--- config.mk ---
export PLATFORM = ihp-sg13g2
export DESIGN_NAME = snn_memory_port_arbiter
export DESIGN_NICKNAME = d
export VERILOG_FILES = /design/src/rtl/snn_mem_arb_pkg.sv /design/src/rtl/snn_memory_port_arbiter_spi_write_buffer.sv /design/src/rtl/snn_memory_port_arbiter.sv
export SDC_FILE = /design/constraint.sdc
export NUM_CORES = 1
export LEC_CHECK = 0
export CORE_MARGIN = 25
export CORE_UTILIZATION = 35
export CTS_BUF_LIST = sg13g2_buf_2
export CTS_CLUSTER_SIZE = 4
export DETAILED_ROUTE_END_ITERATION = 8
export DONT_BUFFER_PORTS = 1
export HOLD_SLACK_MARGIN = 0.03
export PLACE_DENSITY = 0.59
export SYNTH_ARGS = -nofsm -noshare
export SYNTH_HDL_FRONTEND = slang
export SYNTH_SLANG_ARGS = --single-unit
--- constraint.sdc ---
create_clock -name clk -period 4.3 [get_ports clk]
set_clock_uncertainty 0.2 [all_clocks]
set_input_delay 0.645 -clock clk [delete_from_list [all_inputs] [get_ports clk]]
set_output_delay 0.645 -clock clk [all_outputs]
set_load 0.05 [all_outputs]
--- src/rtl/snn_mem_arb_pkg.sv ---
// Shared definitions for the SNN memory port arbiter: FSM state encoding and
// default geometry of the config/weight memory port.
package snn_mem_arb_pkg;

    localparam int DEF_ADDR_WIDTH = 16;
    localparam int DEF_DATA_WIDTH = 8;
    localparam int DEF_MAX_WAIT   = 4;

    typedef logic [1:0] arb_state_t;

    localparam arb_state_t ST_IDLE     = 2'd0;
    localparam arb_state_t ST_RD_ISSUE = 2'd1;
    localparam arb_state_t ST_RD_WAIT  = 2'd2;
    localparam arb_state_t ST_WR_ISSUE = 2'd3;

    // Width of a counter that must be able to hold max_val itself.
    function automatic int cnt_width(input int max_val);
        return (max_val < 1) ? 1 : $clog2(max_val + 1);
    endfunction

endpackage

--- src/rtl/snn_memory_port_arbiter_spi_write_buffer.sv ---
// One-entry SPI write buffer: captures a write pulse, releases it on drain, and
// flags any pulse that arrives while the entry is still occupied.
module spi_write_buffer
    import snn_mem_arb_pkg::*;
#(
    parameter int ADDR_WIDTH = DEF_ADDR_WIDTH,
    parameter int DATA_WIDTH = DEF_DATA_WIDTH
) (
    input  logic                  clk,
    input  logic                  reset,
    input  logic                  wr_req_i,
    input  logic [ADDR_WIDTH-1:0] wr_addr_i,
    input  logic [DATA_WIDTH-1:0] wr_data_i,
    input  logic                  drain_i,
    output logic                  full_o,
    output logic [ADDR_WIDTH-1:0] addr_o,
    output logic [DATA_WIDTH-1:0] data_o,
    output logic                  overflow_o
);

    logic                  full_q, full_d;
    logic [ADDR_WIDTH-1:0] addr_q, addr_d;
    logic [DATA_WIDTH-1:0] data_q, data_d;
    logic                  overflow_q, overflow_d;
    logic                  load;

    // The entry being written to memory this cycle frees the slot for a new pulse.
    assign load = wr_req_i && (!full_q || drain_i);

    always_comb begin
        full_d     = full_q;
        addr_d     = addr_q;
        data_d     = data_q;
        overflow_d = overflow_q | (wr_req_i && !load);
        if (load) begin
            full_d = 1'b1;
            addr_d = wr_addr_i;
            data_d = wr_data_i;
        end else if (drain_i) begin
            full_d = 1'b0;
        end
    end

    always_ff @(posedge clk or posedge reset) begin
        if (reset) begin
            full_q     <= 1'b0;
            addr_q     <= '0;
            data_q     <= '0;
            overflow_q <= 1'b0;
        end else begin
            full_q     <= full_d;
            addr_q     <= addr_d;
            data_q     <= data_d;
            overflow_q <= overflow_d;
        end
    end

    assign full_o     = full_q;
    assign addr_o     = addr_q;
    assign data_o     = data_q;
    assign overflow_o = overflow_q;

endmodule

--- src/rtl/snn_memory_port_arbiter.sv ---
// Arbitrates the single-port config/weight memory between SNN core reads and
// buffered SPI writes; reads win until a pending write has waited MAX_WAIT grants.
module snn_memory_port_arbiter
    import snn_mem_arb_pkg::*;
#(
    parameter int ADDR_WIDTH = DEF_ADDR_WIDTH,
    parameter int DATA_WIDTH = DEF_DATA_WIDTH,
    parameter int MAX_WAIT   = DEF_MAX_WAIT
) (
    input  logic                  clk,
    input  logic                  reset,
    input  logic                  spi_wr_req,
    input  logic [ADDR_WIDTH-1:0] spi_wr_addr,
    input  logic [DATA_WIDTH-1:0] spi_wr_data,
    output logic                  spi_wr_pending,
    output logic                  spi_wr_overflow,
    input  logic                  core_rd_req,
    input  logic [ADDR_WIDTH-1:0] core_rd_addr,
    output logic                  core_rd_grant,
    output logic                  core_rd_valid,
    output logic [DATA_WIDTH-1:0] core_rd_data,
    output logic                  mem_en,
    output logic                  mem_we,
    output logic [ADDR_WIDTH-1:0] mem_addr,
    output logic [DATA_WIDTH-1:0] mem_wdata,
    input  logic [DATA_WIDTH-1:0] mem_rdata
);

    localparam int               CNT_W   = cnt_width(MAX_WAIT);
    localparam logic [CNT_W-1:0] MAX_CNT = CNT_W'(MAX_WAIT);

    arb_state_t            state_q, state_d;
    logic [CNT_W-1:0]      wait_cnt_q, wait_cnt_d;
    logic [ADDR_WIDTH-1:0] mem_addr_q, mem_addr_d;
    logic [DATA_WIDTH-1:0] mem_wdata_q, mem_wdata_d;
    logic [DATA_WIDTH-1:0] rd_data_q, rd_data_d;
    logic                  rd_valid_q, rd_valid_d;

    logic                  buf_full;
    logic                  buf_drain;
    logic [ADDR_WIDTH-1:0] buf_addr;
    logic [DATA_WIDTH-1:0] buf_data;
    logic                  write_forced;

    assign buf_drain = (state_q == ST_WR_ISSUE);

    spi_write_buffer #(
        .ADDR_WIDTH(ADDR_WIDTH),
        .DATA_WIDTH(DATA_WIDTH)
    ) u_wbuf (
        .clk       (clk),
        .reset     (reset),
        .wr_req_i  (spi_wr_req),
        .wr_addr_i (spi_wr_addr),
        .wr_data_i (spi_wr_data),
        .drain_i   (buf_drain),
        .full_o    (buf_full),
        .addr_o    (buf_addr),
        .data_o    (buf_data),
        .overflow_o(spi_wr_overflow)
    );

    // A write that has sat through MAX_WAIT read grants now beats the core.
    assign write_forced = buf_full && (wait_cnt_q == MAX_CNT);

    always_ff @(posedge clk or posedge reset) begin
        if (reset) begin
            state_q <= ST_IDLE;
        end else begin
            state_q <= state_d;
        end
    end

    always_comb begin
        state_d = state_q;
        case (state_q)
            ST_IDLE: begin
                if (core_rd_req && !write_forced) begin
                    state_d = ST_RD_ISSUE;
                end else if (buf_full) begin
                    state_d = ST_WR_ISSUE;
                end
            end
            ST_RD_ISSUE: state_d = ST_RD_WAIT;
            ST_RD_WAIT:  state_d = ST_IDLE;
            ST_WR_ISSUE: state_d = ST_IDLE;
            default:     state_d = ST_IDLE;
        endcase
    end

    always_comb begin
        mem_en        = (state_q == ST_RD_ISSUE) || (state_q == ST_WR_ISSUE);
        mem_we        = (state_q == ST_WR_ISSUE);
        core_rd_grant = (state_q == ST_RD_ISSUE);
    end

    // Address/data are loaded on entry to an issue state so the port never
    // depends combinationally on the requesters' inputs.
    always_comb begin
        mem_addr_d  = mem_addr_q;
        mem_wdata_d = mem_wdata_q;
        wait_cnt_d  = wait_cnt_q;
        rd_data_d   = rd_data_q;
        rd_valid_d  = (state_q == ST_RD_WAIT);
        if (state_q == ST_IDLE && state_d == ST_RD_ISSUE) begin
            mem_addr_d = core_rd_addr;
        end else if (state_q == ST_IDLE && state_d == ST_WR_ISSUE) begin
            mem_addr_d  = buf_addr;
            mem_wdata_d = buf_data;
        end
        if (state_q == ST_RD_ISSUE && buf_full && wait_cnt_q != MAX_CNT) begin
            wait_cnt_d = wait_cnt_q + 1'b1;
        end else if (state_q == ST_WR_ISSUE) begin
            wait_cnt_d = '0;
        end
        if (state_q == ST_RD_WAIT) begin
            rd_data_d = mem_rdata;
        end
    end

    always_ff @(posedge clk or posedge reset) begin
        if (reset) begin
            wait_cnt_q  <= '0;
            mem_addr_q  <= '0;
            mem_wdata_q <= '0;
            rd_data_q   <= '0;
            rd_valid_q  <= 1'b0;
        end else begin
            wait_cnt_q  <= wait_cnt_d;
            mem_addr_q  <= mem_addr_d;
            mem_wdata_q <= mem_wdata_d;
            rd_data_q   <= rd_data_d;
            rd_valid_q  <= rd_valid_d;
        end
    end

    assign spi_wr_pending = buf_full;
    assign core_rd_valid  = rd_valid_q;
    assign core_rd_data   = rd_data_q;
    assign mem_addr       = mem_addr_q;
    assign mem_wdata      = mem_wdata_q;

endmodule

* Word level (Yosys, flattened, before mapping)
Cells that the tools add are included.
Word-level totals: register bits 64, input port bits 52, output and inout bits 38, logic and storage cells 48
Operators by class: $add $sub $neg 1, eq/ne operators 7, multiplexer cells 9, bitwise logic cells 2, reduce and logical (&&, ||, !) cells 19
Operator list (number):
- 2-to-1 mux 16 bit | 2
- logical AND 1 bit | 8
- equality test 2 bit, second input constant | 3
- 2-to-1 mux 3 bit | 2
- case mux 2 bit (3 select lines) | 1
- nonzero test 2 bit | 3
- equality test 2 x 1 -> 1 bit, second input constant | 2
- 2-to-1 mux 2 bit | 2
- adder 3 x 1 -> 3 bit, second input constant | 1
- equality test 3 bit, second input constant | 1
- logical NOT 1 bit | 3
- inequality test 3 bit, second input constant | 1
- logical NOT 2 bit | 1
- logical OR 1 bit | 2
- 2-to-1 mux 1 bit | 2
- AND reduction 2 bit | 1
- OR reduction 2 bit | 1
- inverter 1 bit | 1
- bitwise OR 1 bit | 1

* Depth between registers and ports, before layout
Gate-level depths: netlist of run 1.
depth after elaboration 10, depth in mapped cells 7, depth with buffers taken out 4

* Modules after synthesis
Synthesis of run 1 repeated with hierarchy kept, for this count alone.
Unflattened totals: cells, all modules 218, area, all modules 4998.3 sq um
By module, submodules not included:
- snn_memory_port_arbiter | times used 1, cells an instance 159, area each 3176.7 sq um, seq. area each 1861.6 sq um
- spi_write_buffer | times used 1, cells an instance 59, area each 1821.7 sq um, seq. area each 1273.7 sq um

* Worst setup path before layout of run 1
No wires, ideal clock.
path type register to output, start reg state_q[0], end out core_rd_grant, arrival time 834 ps, required time 3455 ps, slack 2621 ps, stages on the path, launching flop included 3, path buffers 1, cell sequence dfrbpq_1 buf_8 nor2b_1
Between the ends: longest elaborated chain between the ends 1
Ends and longest elaborated chain:
- start: declaration | RTL line snn_memory_port_arbiter.sv:32 | arb_state_t state_q, state_d;
- start signal: assignment | RTL line snn_memory_port_arbiter.sv:70 | state_q <= state_d;
- equality test 2 x 1 -> 1 bit | RTL line snn_memory_port_arbiter.sv:94 | core_rd_grant = (state_q == ST_RD_ISSUE);
- end: declaration | RTL line snn_memory_port_arbiter.sv:19 | output logic core_rd_grant,
Every way passes these cells.

* Final worst setup path of run 1
Ends and elaborated chain as after synthesis.

==> results of run 1 <==
==> report_power, final <==
part,switching [uW],internal (uW)
Combinational,216,248
Sequential,382,1210
Clock,125,76.5
Total,723,1530
==> cells by family after synthesis <==
family                 Yosys count  share of synthesized area
AOI/OAI and AO/OA               25                     0.0628
buffers and inverters           41                     0.0686
DFF                             64                      0.627
and+or+nand+nor                 53                     0.0922
muxes                           41                      0.149
==> registers in the layout, summed over array words and instances, names as in the netlist <==
signal             count
u_wbuf.addr_o         16
u_wbuf.data_o          8
state_q                2
wait_cnt_q             3
u_wbuf.full_o          1
mem_addr              16
core_rd_data           8
core_rd_valid          1
u_wbuf.overflow_o      1
mem_wdata              8
==> stage by stage <==
step / hold WS (ps) / total power [uW] / utilization
floorplan: 76.6 / 1990 / -
global placement: 92.4 / 2080 / 0.357
detailed placement: 93.8 / 2090 / 0.357
CTS: 103 / 2290 / 0.368
global route: 119 / 2380 / 0.368
finish: 98.5 / 2260 / 0.368
==> metal layers <==
metal   vias to the layer above  share of wire
Metal1                      868              -
Metal2                      734           0.52
Metal3                       19           0.47
Metal4                        0         0.0073
Metal5                        -              0
==> final cells by class <==
type / instances / area [um^2]
Multi-Input combinational cell: 119 / 1520
Inverter: 31 / 169
Timing Repair Buffer: 21 / 152
Clock buffer: 17 / 154
Sequential cell: 64 / 3140
Fill cell: 863 / 8820
==> tightest hold or removal path, stage by stage (launching register included) <==
cell and delay (ps):
dfrbpq_1 190, inv_1 30, a221oi_1 60
==> placed cells by master, fill, tap and decap left out, drive strengths merged <==
| cell | count |
|---|---|
| or2 | 6 |
| nor4 | 2 |
| nand2b | 6 |
| a221oi | 14 |
| nor2 | 21 |
| a21oi | 6 |
| o21ai | 5 |
| nor3 | 3 |
| nand2 | 4 |
| dfrbpq | 64 |
| inv | 31 |
| nand3 | 4 |
| nor2b | 3 |
| mux2 | 41 |
| nand3b | 3 |
| and2 | 1 |
| buf | 38 |
==> path summary, 6_finish.rpt <==
path                                   start  slack, ps                 to
max                               state_q[0]       2140      core_rd_grant
min                        u_wbuf.addr_o[14]        100       mem_addr[14]
max reg2reg                       state_q[0]       2420  u_wbuf.addr_o[15]
min reg2reg                u_wbuf.addr_o[14]        100       mem_addr[14]
max in group asynchronous              reset       2820        mem_addr[8]
min in group asynchronous              reset        390   u_wbuf.data_o[2]
==> results.md, run 1 <==
- Status: finished with violations
- Failing checks: max-fanout violations
- Starting density of the core: 0.358
- Pleak: 0.576 uW
- Post-Layout Cell Count: 252
- Final setup vio count: 0
- Post-synthesis cell count: 224
- Syn nets: 276
- Worst path cell trace: buf_1 -> nor2b_1
- Placed instance area: 4980 um^2
- Layout cell share with drive strength beyond 1: 0.0873
- First-pass GRT wire length: 13800 um
- Main synth FF type: dfrbpq_1
- Hold crit path type: reg2reg
- Largest net degree at the start of global routing: 17
- Worst-case clock buffer depth: 2
- Metal3 GRT Util: 0.0794
- Routing usage on Metal2: 0.109
- Vias per std cell: 6.43
- Row cnt: 31
- Yosys top cell area share: 0.627
- Critical Path AT: 1310 ps
- Hold_buf cts: 0
- Worst path depth: 2
- Final WL: 9560 um
- Htree depth: 4
- RSZ-0062 raised after global routing: no
- Max Cap Viol: 0
- Tmin final: 2160 ps
- Residual DRC: 0
- Crit-path leading delay family: simple AND/OR/NAND/NOR gates
- Initial antenna violation count: 0
- Total gr overflow: 0
- Metal4 routed WL: 70 um
- Area Overhead vs Synth: 2.65%
- Skew-Pair Late Insertion Delay: 320 ps
- Pins over their fanout limit: 1
- Most frequent cell after synthesis: dfrbpq_1
- Area of the mapped netlist: 5000 um^2
- Final nets: 306
- Commonest cells in the netlist: dfrbpq_1, mux2_1, inv_1
- Slowest cell on crit path: nor2b_1
- Vias in the first global route: 1751
- Final Hold Vio Count: 0
- CP Capture Type: output port
- Crit-path max FO: 8
- Clock tree root buffer cell: buf_2
- Dpl ws: 2430 ps
- Die Width: 169 um
- Most used routing layer: Metal2
- Placed cell count: 235
- Warnings from Yosys: 1
- Final HPWL DP: 7700 um
- Core region area: 13900 um^2
- Die area: 28700 um^2
- Worst setup SP type: flop
- Buf/Inv on CP: 1
- Num CTS Buffers: 17
- Initial DRC Count: 66
- Slowest Stage Delay on Critical Path: 460 ps
- Slew Limit Headroom: 0.814
- Routed len/inst: 37.9 um
- Unique masters post-synth: 23
- R2r worst-path depth: 7
- Worst-path clk slew: 70 ps
- N_taps: 0
- Setup ws final: 2140 ps
- Slew @ Worst Pin: 466 ps
- Worst VDD drop: 2090 uV
- Metal4 usage: 0
- Final Max Tran Viols: 0
- Final setup TNS: 0 ps
- Post-CTS sizing: 0
- DIE HEIGHT: 169 um
- GRT Overall Usage: 0.0464
- Dominant cell type by area after synthesis: dfrbpq_1
- Metal2 WL: 4970 um
- DRT Pass-1 Iters: 4
- Pwr per Cell Area: 440 nW/um^2
- IO Count: 90
- Metal3 routed wirelength: 4520 um
- Mean Syn Cell Area: 22.3 um^2
- Finished Cell Area: 5130 um^2
- Clock sinks: 64
- Post-DRT Antenna Nets: 0
- Antenna fix cells: 0
- Maximum clock rate: 464 MHz
- CTS tree: done
- Port Buf Inserts: 0
- Flops & latches, synth: 64
- Via Count: 1621
- Buffer count from post-CTS setup fixing: 0
- Sequential area share after synthesis: 0.627
- Synth top area cells: dfrbpq_1, mux2_1, a221oi_1
- Final Cycle Share: 0.501
- Crit Path Class: reg2out
- Hold path depth: 2
- Final RePlAce weighted congestion: 0.527
- CP required: 3450 ps
Note: power is estimated with default switching activity, not from simulation.
==> inputs of run 2 (changes only) <==
Settings changed: PLACE_DENSITY 0.59 to 0.61.
Clock period 4.3 ns to 1.92 ns, I/O delays scaled along.
==> run 2 against run 1 <==
  * The run still ends with max-fanout violations unresolved
  * Worst hold slack worse by 1.4 ps
  * Clock power increased by 130%
  * Routed wire length grew 9.7%
  * First-iteration DRC count up 20%
  * Final cell count up 22%
  * Critical path depth grew 1
  * Combinational power is 150% higher
  * Power increased by 130%
  * Core utilization up 6.2 points
  * Sequential share of layout area fell by 8.9 points
  * Flip-flop and latch count did not move
  * Critical path type unchanged
  * Critical endpoint unchanged
  * Largest power group unchanged
  * Highest routed layer unchanged
==> results.md, run 2 (same netlist as run 1, synthesis figures left out) <==
- Status: finished with violations
- Failing checks: max-fanout violations
- Crit-path max FO: 8 (unchanged)
- Final Cycle Share: 0.901
- Finished Cell Area: 6000 um^2 (+17%)
- Metal2 WL: 5990 um (+21%)
- Skew-Pair Late Insertion Delay: 320 ps (about the same)
- Die area: 28700 um^2 (unchanged)
- Port Buf Inserts: 0 (unchanged)
- Slew @ Worst Pin: 350 ps (-116 ps)
- Pwr per Cell Area: 863 nW/um^2 (+96%)
- HP Start: u_wbuf.addr_o[5]
- Pleak: 0.541 uW (-6.1%)
- Routed len/inst: 34.2 um (-9.9%)
- IO Count: 90 (unchanged)
- Final HPWL DP: 7810 um (+1.4%)
- Vias in the first global route: 2019 (+15%)
- DRT Pass-1 Iters: 4 (unchanged)
- Htree depth: 4 (unchanged)
- CP required: 1430 ps (-2020 ps)
- Clock sinks: 64 (unchanged)
- Row cnt: 31 (unchanged)
- Post-DRT Antenna Nets: 0 (unchanged)
- CTS tree: done
- Final RePlAce weighted congestion: 0.523 (-0.70%)
- Pins over their fanout limit: 1 (unchanged)
- Worst setup SP type: flop
- Clock tree root buffer cell: buf_2
- R2r startpoint: state_q[1]
- Residual DRC: 0 (unchanged)
- Placed instance area: 5010 um^2 (+0.73%)
- FILL cells: 807 (-6.5%)
- Worst-path clk slew: 60 ps (about the same)
- Area Overhead vs Synth: 20.0%
- Critical Path AT: 1240 ps (-70 ps)
- Num CTS Buffers: 17 (unchanged)
- GRT Overall Usage: 0.0515 (+0.00517)
- Layout cell share with drive strength beyond 1: 0.0847 (-0.00261)
- Initial DRC Count: 79 (+20%)
- Metal4 routed WL: 20 um (-71%)
- Crit Path Class: reg2out
- First-pass GRT wire length: 15600 um (+14%)
- Largest net degree at the start of global routing: 17 (unchanged)
- Total gr overflow: 0 (unchanged)
- Core region area: 13900 um^2 (unchanged)
- Antenna fix cells: 0 (unchanged)
- Vias per std cell: 5.90 (-8.2%)
- Final setup TNS: 0 ps (unchanged)
- N_taps: 0 (unchanged)
- Final Hold Vio Count: 0 (unchanged)
- Initial antenna violation count: 0 (unchanged)
- Worst-case clock buffer depth: 2 (unchanged)
- Placed cell count: 239 (+1.7%)
- Hold crit path type: reg2reg
- Final Max Tran Viols: 0 (unchanged)
- CP Capture Type: output port
- Final setup vio count: 0 (unchanged)
- Worst VDD drop: 10000 uV (+380%)
- Max Cap Viol: 0 (unchanged)
- Critical path startpoint: state_q[0]
- Starting density of the core: 0.358 (unchanged)
- Final WL: 10500 um (+9.7%)
- Final nets: 361 (+18%)
- Die Width: 169 um (unchanged)
- Worst hold slack: 97.0 ps (-1.44 ps)
- Metal3 routed wirelength: 4480 um (-0.93%)
- DIE HEIGHT: 169 um (unchanged)
- Maximum clock rate: 578 MHz
- Most frequent cells in the layout: dfrbpq_1, dlygate4sd3_1, mux2_1
- Via Count: 1812 (+12%)
- RSZ-0062 raised after global routing: no
- Slew Limit Headroom: 0.860 (+0.0463)
- Tmin final: 1730 ps
- Commonest non-fill, non-tap cell in the layout: dfrbpq_1
- Post-Layout Cell Count: 307 (+22%)
run 2: cell types whose count changed in the layout (fill, tap and decap cells not counted):
cell           change
dlygate4sd3_1     +51
buf_2              +4
run 2: metrics by stage:
step / total power, uW / setup slack (ps) / utilization
final: 5180 / 190 / 0.430
after global routing: 5460 / 36.7 / 0.430
after CTS: 5230 / 137 / 0.430
after detailed placement: 4690 / 421 / 0.359
after global placement: 4660 / 460 / 0.359
after floorplan: 4450 / 103 / -
run 2: report_power, final:
part / switching, uW / internal [uW] / total (uW)
clock: 289 / 171 / 461
sequential: 856 / 2710 / 3560
combinational: 512 / 639 / 1150
run 2: timing repair:
action | 4_1_cts | 5_1_grt
hold buffers | 51 | 0
hold endpoints to repair | 53 | 0
setup buffers | 0 | 0
gates resized for setup | 0 | 0
run 2: worst paths after layout:
kind	to	cells past startpoint	slack, ps
max	core_rd_grant	3	190
min	mem_addr[5]	2	100
max reg2reg	u_wbuf.addr_o[5]	5	430
min reg2reg	mem_addr[5]	2	100
max in group asynchronous	u_wbuf.addr_o[5]	4	680
min in group asynchronous	mem_wdata[7]	2	350
run 2: cell type report:
class	instances	area, um^2	share of cell area
Clock buffer	17	154	0.0257
Sequential cell	64	3140	0.523
Inverter	31	169	0.0281
Timing Repair Buffer	76	1020	0.170
Multi-Input combinational cell	119	1520	0.253
run 2: layer usage:
metal   share of wire  vias up  global-route usage
Metal4         0.0019        0                   0
Metal1              -      975                   -
Metal5              0        -                   0
Metal2           0.57      831               0.133
Metal3           0.43        6              0.0791
run 2: worst max-delay path, stage by stage, from the launching register on:
cell	delay, ps
dfrbpq_1	210
buf_1	310
nor2b_1	170
buf_1	240
==> inputs of run 3 (changes only) <==
Settings changed: CORE_UTILIZATION 35 to 40, PLACE_DENSITY 0.61 to 0.67.
Clock period 1.92 ns to 1.54 ns, I/O delays scaled along.
==> run 3 against run 2 <==
  * The flow still finishes with violations (max-fanout violations)
  * Worst hold slack gained 4.2 ps
  * Non-clock buffer count rose by 8
  * Clock-buffer cell count unchanged
  * Flip-flop and latch count unchanged
  * Global-route usage is 0.67 points higher
  * Sequential power grew 25%
  * Power is 27% higher
==> results.md, run 3 (same netlist as run 1, synthesis figures left out) <==
- Final Hold Vio Count: 0 (unchanged)
- Final Total Pwr: 6560 uW (+27%)
- First-pass GRT wire length: 16100 um (+3.2%)
- Total gr overflow: 0 (unchanged)
- Final setup vio count: 0 (unchanged)
- Final HPWL DP: 7660 um (-1.9%)
- Worst VDD drop: 12800 uV (+27%)
- Worst-case clock buffer depth: 2 (unchanged)
- Num CTS Buffers: 17 (unchanged)
- Port Buf Inserts: 0 (unchanged)
- Clock power frac: 0.087 (-0.002)
- Failing checks: max-fanout violations
- Vias per std cell: 6.01 (+1.9%)
- Area Overhead vs Synth: 22.5%
- Initial DRC Count: 97 (+23%)
- Clock sinks: 64 (unchanged)
- Critical Path AT: 990 ps (-250 ps)
- Worst-path clk slew: 50 ps (about the same)
- Skew-Pair Late Insertion Delay: 320 ps (about the same)
- CP required: 1110 ps (-320 ps)
- Buffer count from post-CTS setup fixing: 0 (unchanged)
- Largest net degree at the start of global routing: 17 (unchanged)
- Worst path cell trace: buf_4 -> nor2b_1 -> buf_2
- CP Capture Type: output port
- Final WL: 10500 um (+0.14%)
- Final Cycle Share: 0.922
- Max Cap Viol: 0 (unchanged)
- DRT Pass-1 Iters: 4 (unchanged)
- Status: finished with violations
- Crit Path Class: reg2out
- Comb pwr share: 0.237 (+0.015)
- GRT Overall Usage: 0.0583 (+0.00674)
- Pleak: 0.424 uW (-22%)
- Crit-path max FO: 7 (-1)
- DIE HEIGHT: 162 um (-4.6%)
- Core region area: 12200 um^2 (-13%)
- Htree depth: 4 (unchanged)
- Die Width: 162 um (-4.6%)
- CTS tree: done
- N_taps: 0 (unchanged)
- Worst setup SP type: flop
- Pwr per Cell Area: 1070 nW/um^2 (+24%)
- Finished Cell Area: 6120 um^2 (+2.1%)
- Starting density of the core: 0.411 (+0.0529)
- Slowest cell on crit path: dfrbpq_1
- Tmin final: 1420 ps
- Final nets: 369 (+2.2%)
- Routed len/inst: 33.4 um (-2.4%)
- Slowest Stage Delay on Critical Path: 220 ps (-90 ps)
- Slew Limit Headroom: 0.895 (+0.0344)
- Final RePlAce weighted congestion: 0.502 (-4.1%)
- Commonest non-fill, non-tap cell in the layout: dfrbpq_1
- Clock tree root buffer cell: buf_2
- IO Count: 90 (unchanged)
- RSZ-0062 raised after global routing: yes
- Final Max Tran Viols: 0 (unchanged)
- Post-DRT Antenna Nets: 0 (unchanged)
- Die area: 26200 um^2 (-8.9%)
- Slew @ Worst Pin: 264 ps (-86.2 ps)
- Sequential share of power: 0.676 (-0.013)
- Internal power: 4460 uW (+27%)
- Layout cell share with drive strength beyond 1: 0.117 (+0.0328)
- Vias in the first global route: 2111 (+4.6%)
- Antenna fix cells: 0 (unchanged)
- Via Count: 1894 (+4.5%)
- Pins over their fanout limit: 1 (unchanged)
- Row cnt: 29 (-6.5%)
- Maximum clock rate: 704 MHz
- Placed instance area: 5120 um^2 (+2.2%)
- Switching Power: 2100 uW (+26%)
- Initial antenna violation count: 0 (unchanged)
- Residual DRC: 0 (unchanged)
- Most frequent cells in the layout: dfrbpq_1, dlygate4sd3_1, mux2_1
- Switching share of total power: 0.320 (-0.000659)
- Hold crit path type: reg2reg
==> run 3: changes by cell type in the layout (fill, tap and decap cells not counted) <==
cell,before,now
buf_2,21,25
inv_2,0,1
inv_1,31,30
buf_4,0,3
buf_1,21,20
buf_8,0,2
nor2_2,1,2
nor2_1,20,19
==> run 3: stage by stage <==
stage	TNS (ps)	utilization	setup slack, ps	std cells	hold slack (ps)
CTS	0	0.503	30.8	315	101
global placement	0	0.422	186	247	86.3
global route	-5.54	0.504	-5.54	315	121
floorplan	0	-	164	224	76.6
detailed placement	0	0.422	172	247	93.3
finish	0	0.504	120	315	101
==> run 3: what timing repair did <==
item | 4_1_cts | 5_1_grt
cloned | 0 | 0
setup endpoints to repair | 1 | 2
endpoints found under the hold margin | 54 | 0
hold buffers | 51 | 0
resized for setup | 2 | 2
==> run 3: power groups by stage <==
stage	clock network, uW	registers (uW)	logic (uW)
global route	671	4530	1730
finish	568	4440	1550
floorplan	0	4350	1190
CTS	593	4460	1540
global placement	0	4490	1400
detailed placement	0	4490	1430
==> run 3: area by class of cell <==
class                   instances  area, um^2
fillers                       657        6030
flip-flops and latches         64        3140
multi-input cells             119        1520
repair buffers                 84        1140
inverters                      31         171
clock buffers                  17         154
==> run 3: worst max-delay path: cells and delay by family, from the launching register on <==
| kind | cells | cell delay (ps) |
|---|---|---|
| buffers and inverters | 2 | 330 |
| DFF | 1 | 220 |
| and+or+nand+nor | 1 | 120 |
==> run 3: final timing paths <==
check                           slack (ps)              from               end  cells after the start
worst max register to register         130     wait_cnt_q[1]       mem_addr[3]                      5
worst max-delay path                   120        state_q[0]     core_rd_grant                      3
min in group asynchronous              310             reset      mem_wdata[5]                      2
max in group asynchronous              440             reset  u_wbuf.addr_o[7]                      4
worst min register to register         100  u_wbuf.addr_o[7]       mem_addr[7]                      2
worst min-delay path                   100  u_wbuf.addr_o[7]       mem_addr[7]                      2
==> run 3: per-layer routing <==
metal,vias up,track usage,wire (um)
Metal3,13,0.0904,4510
Metal4,0,0,72
Metal5,-,0,0
Metal1,991,-,-
Metal2,890,0.149,5930
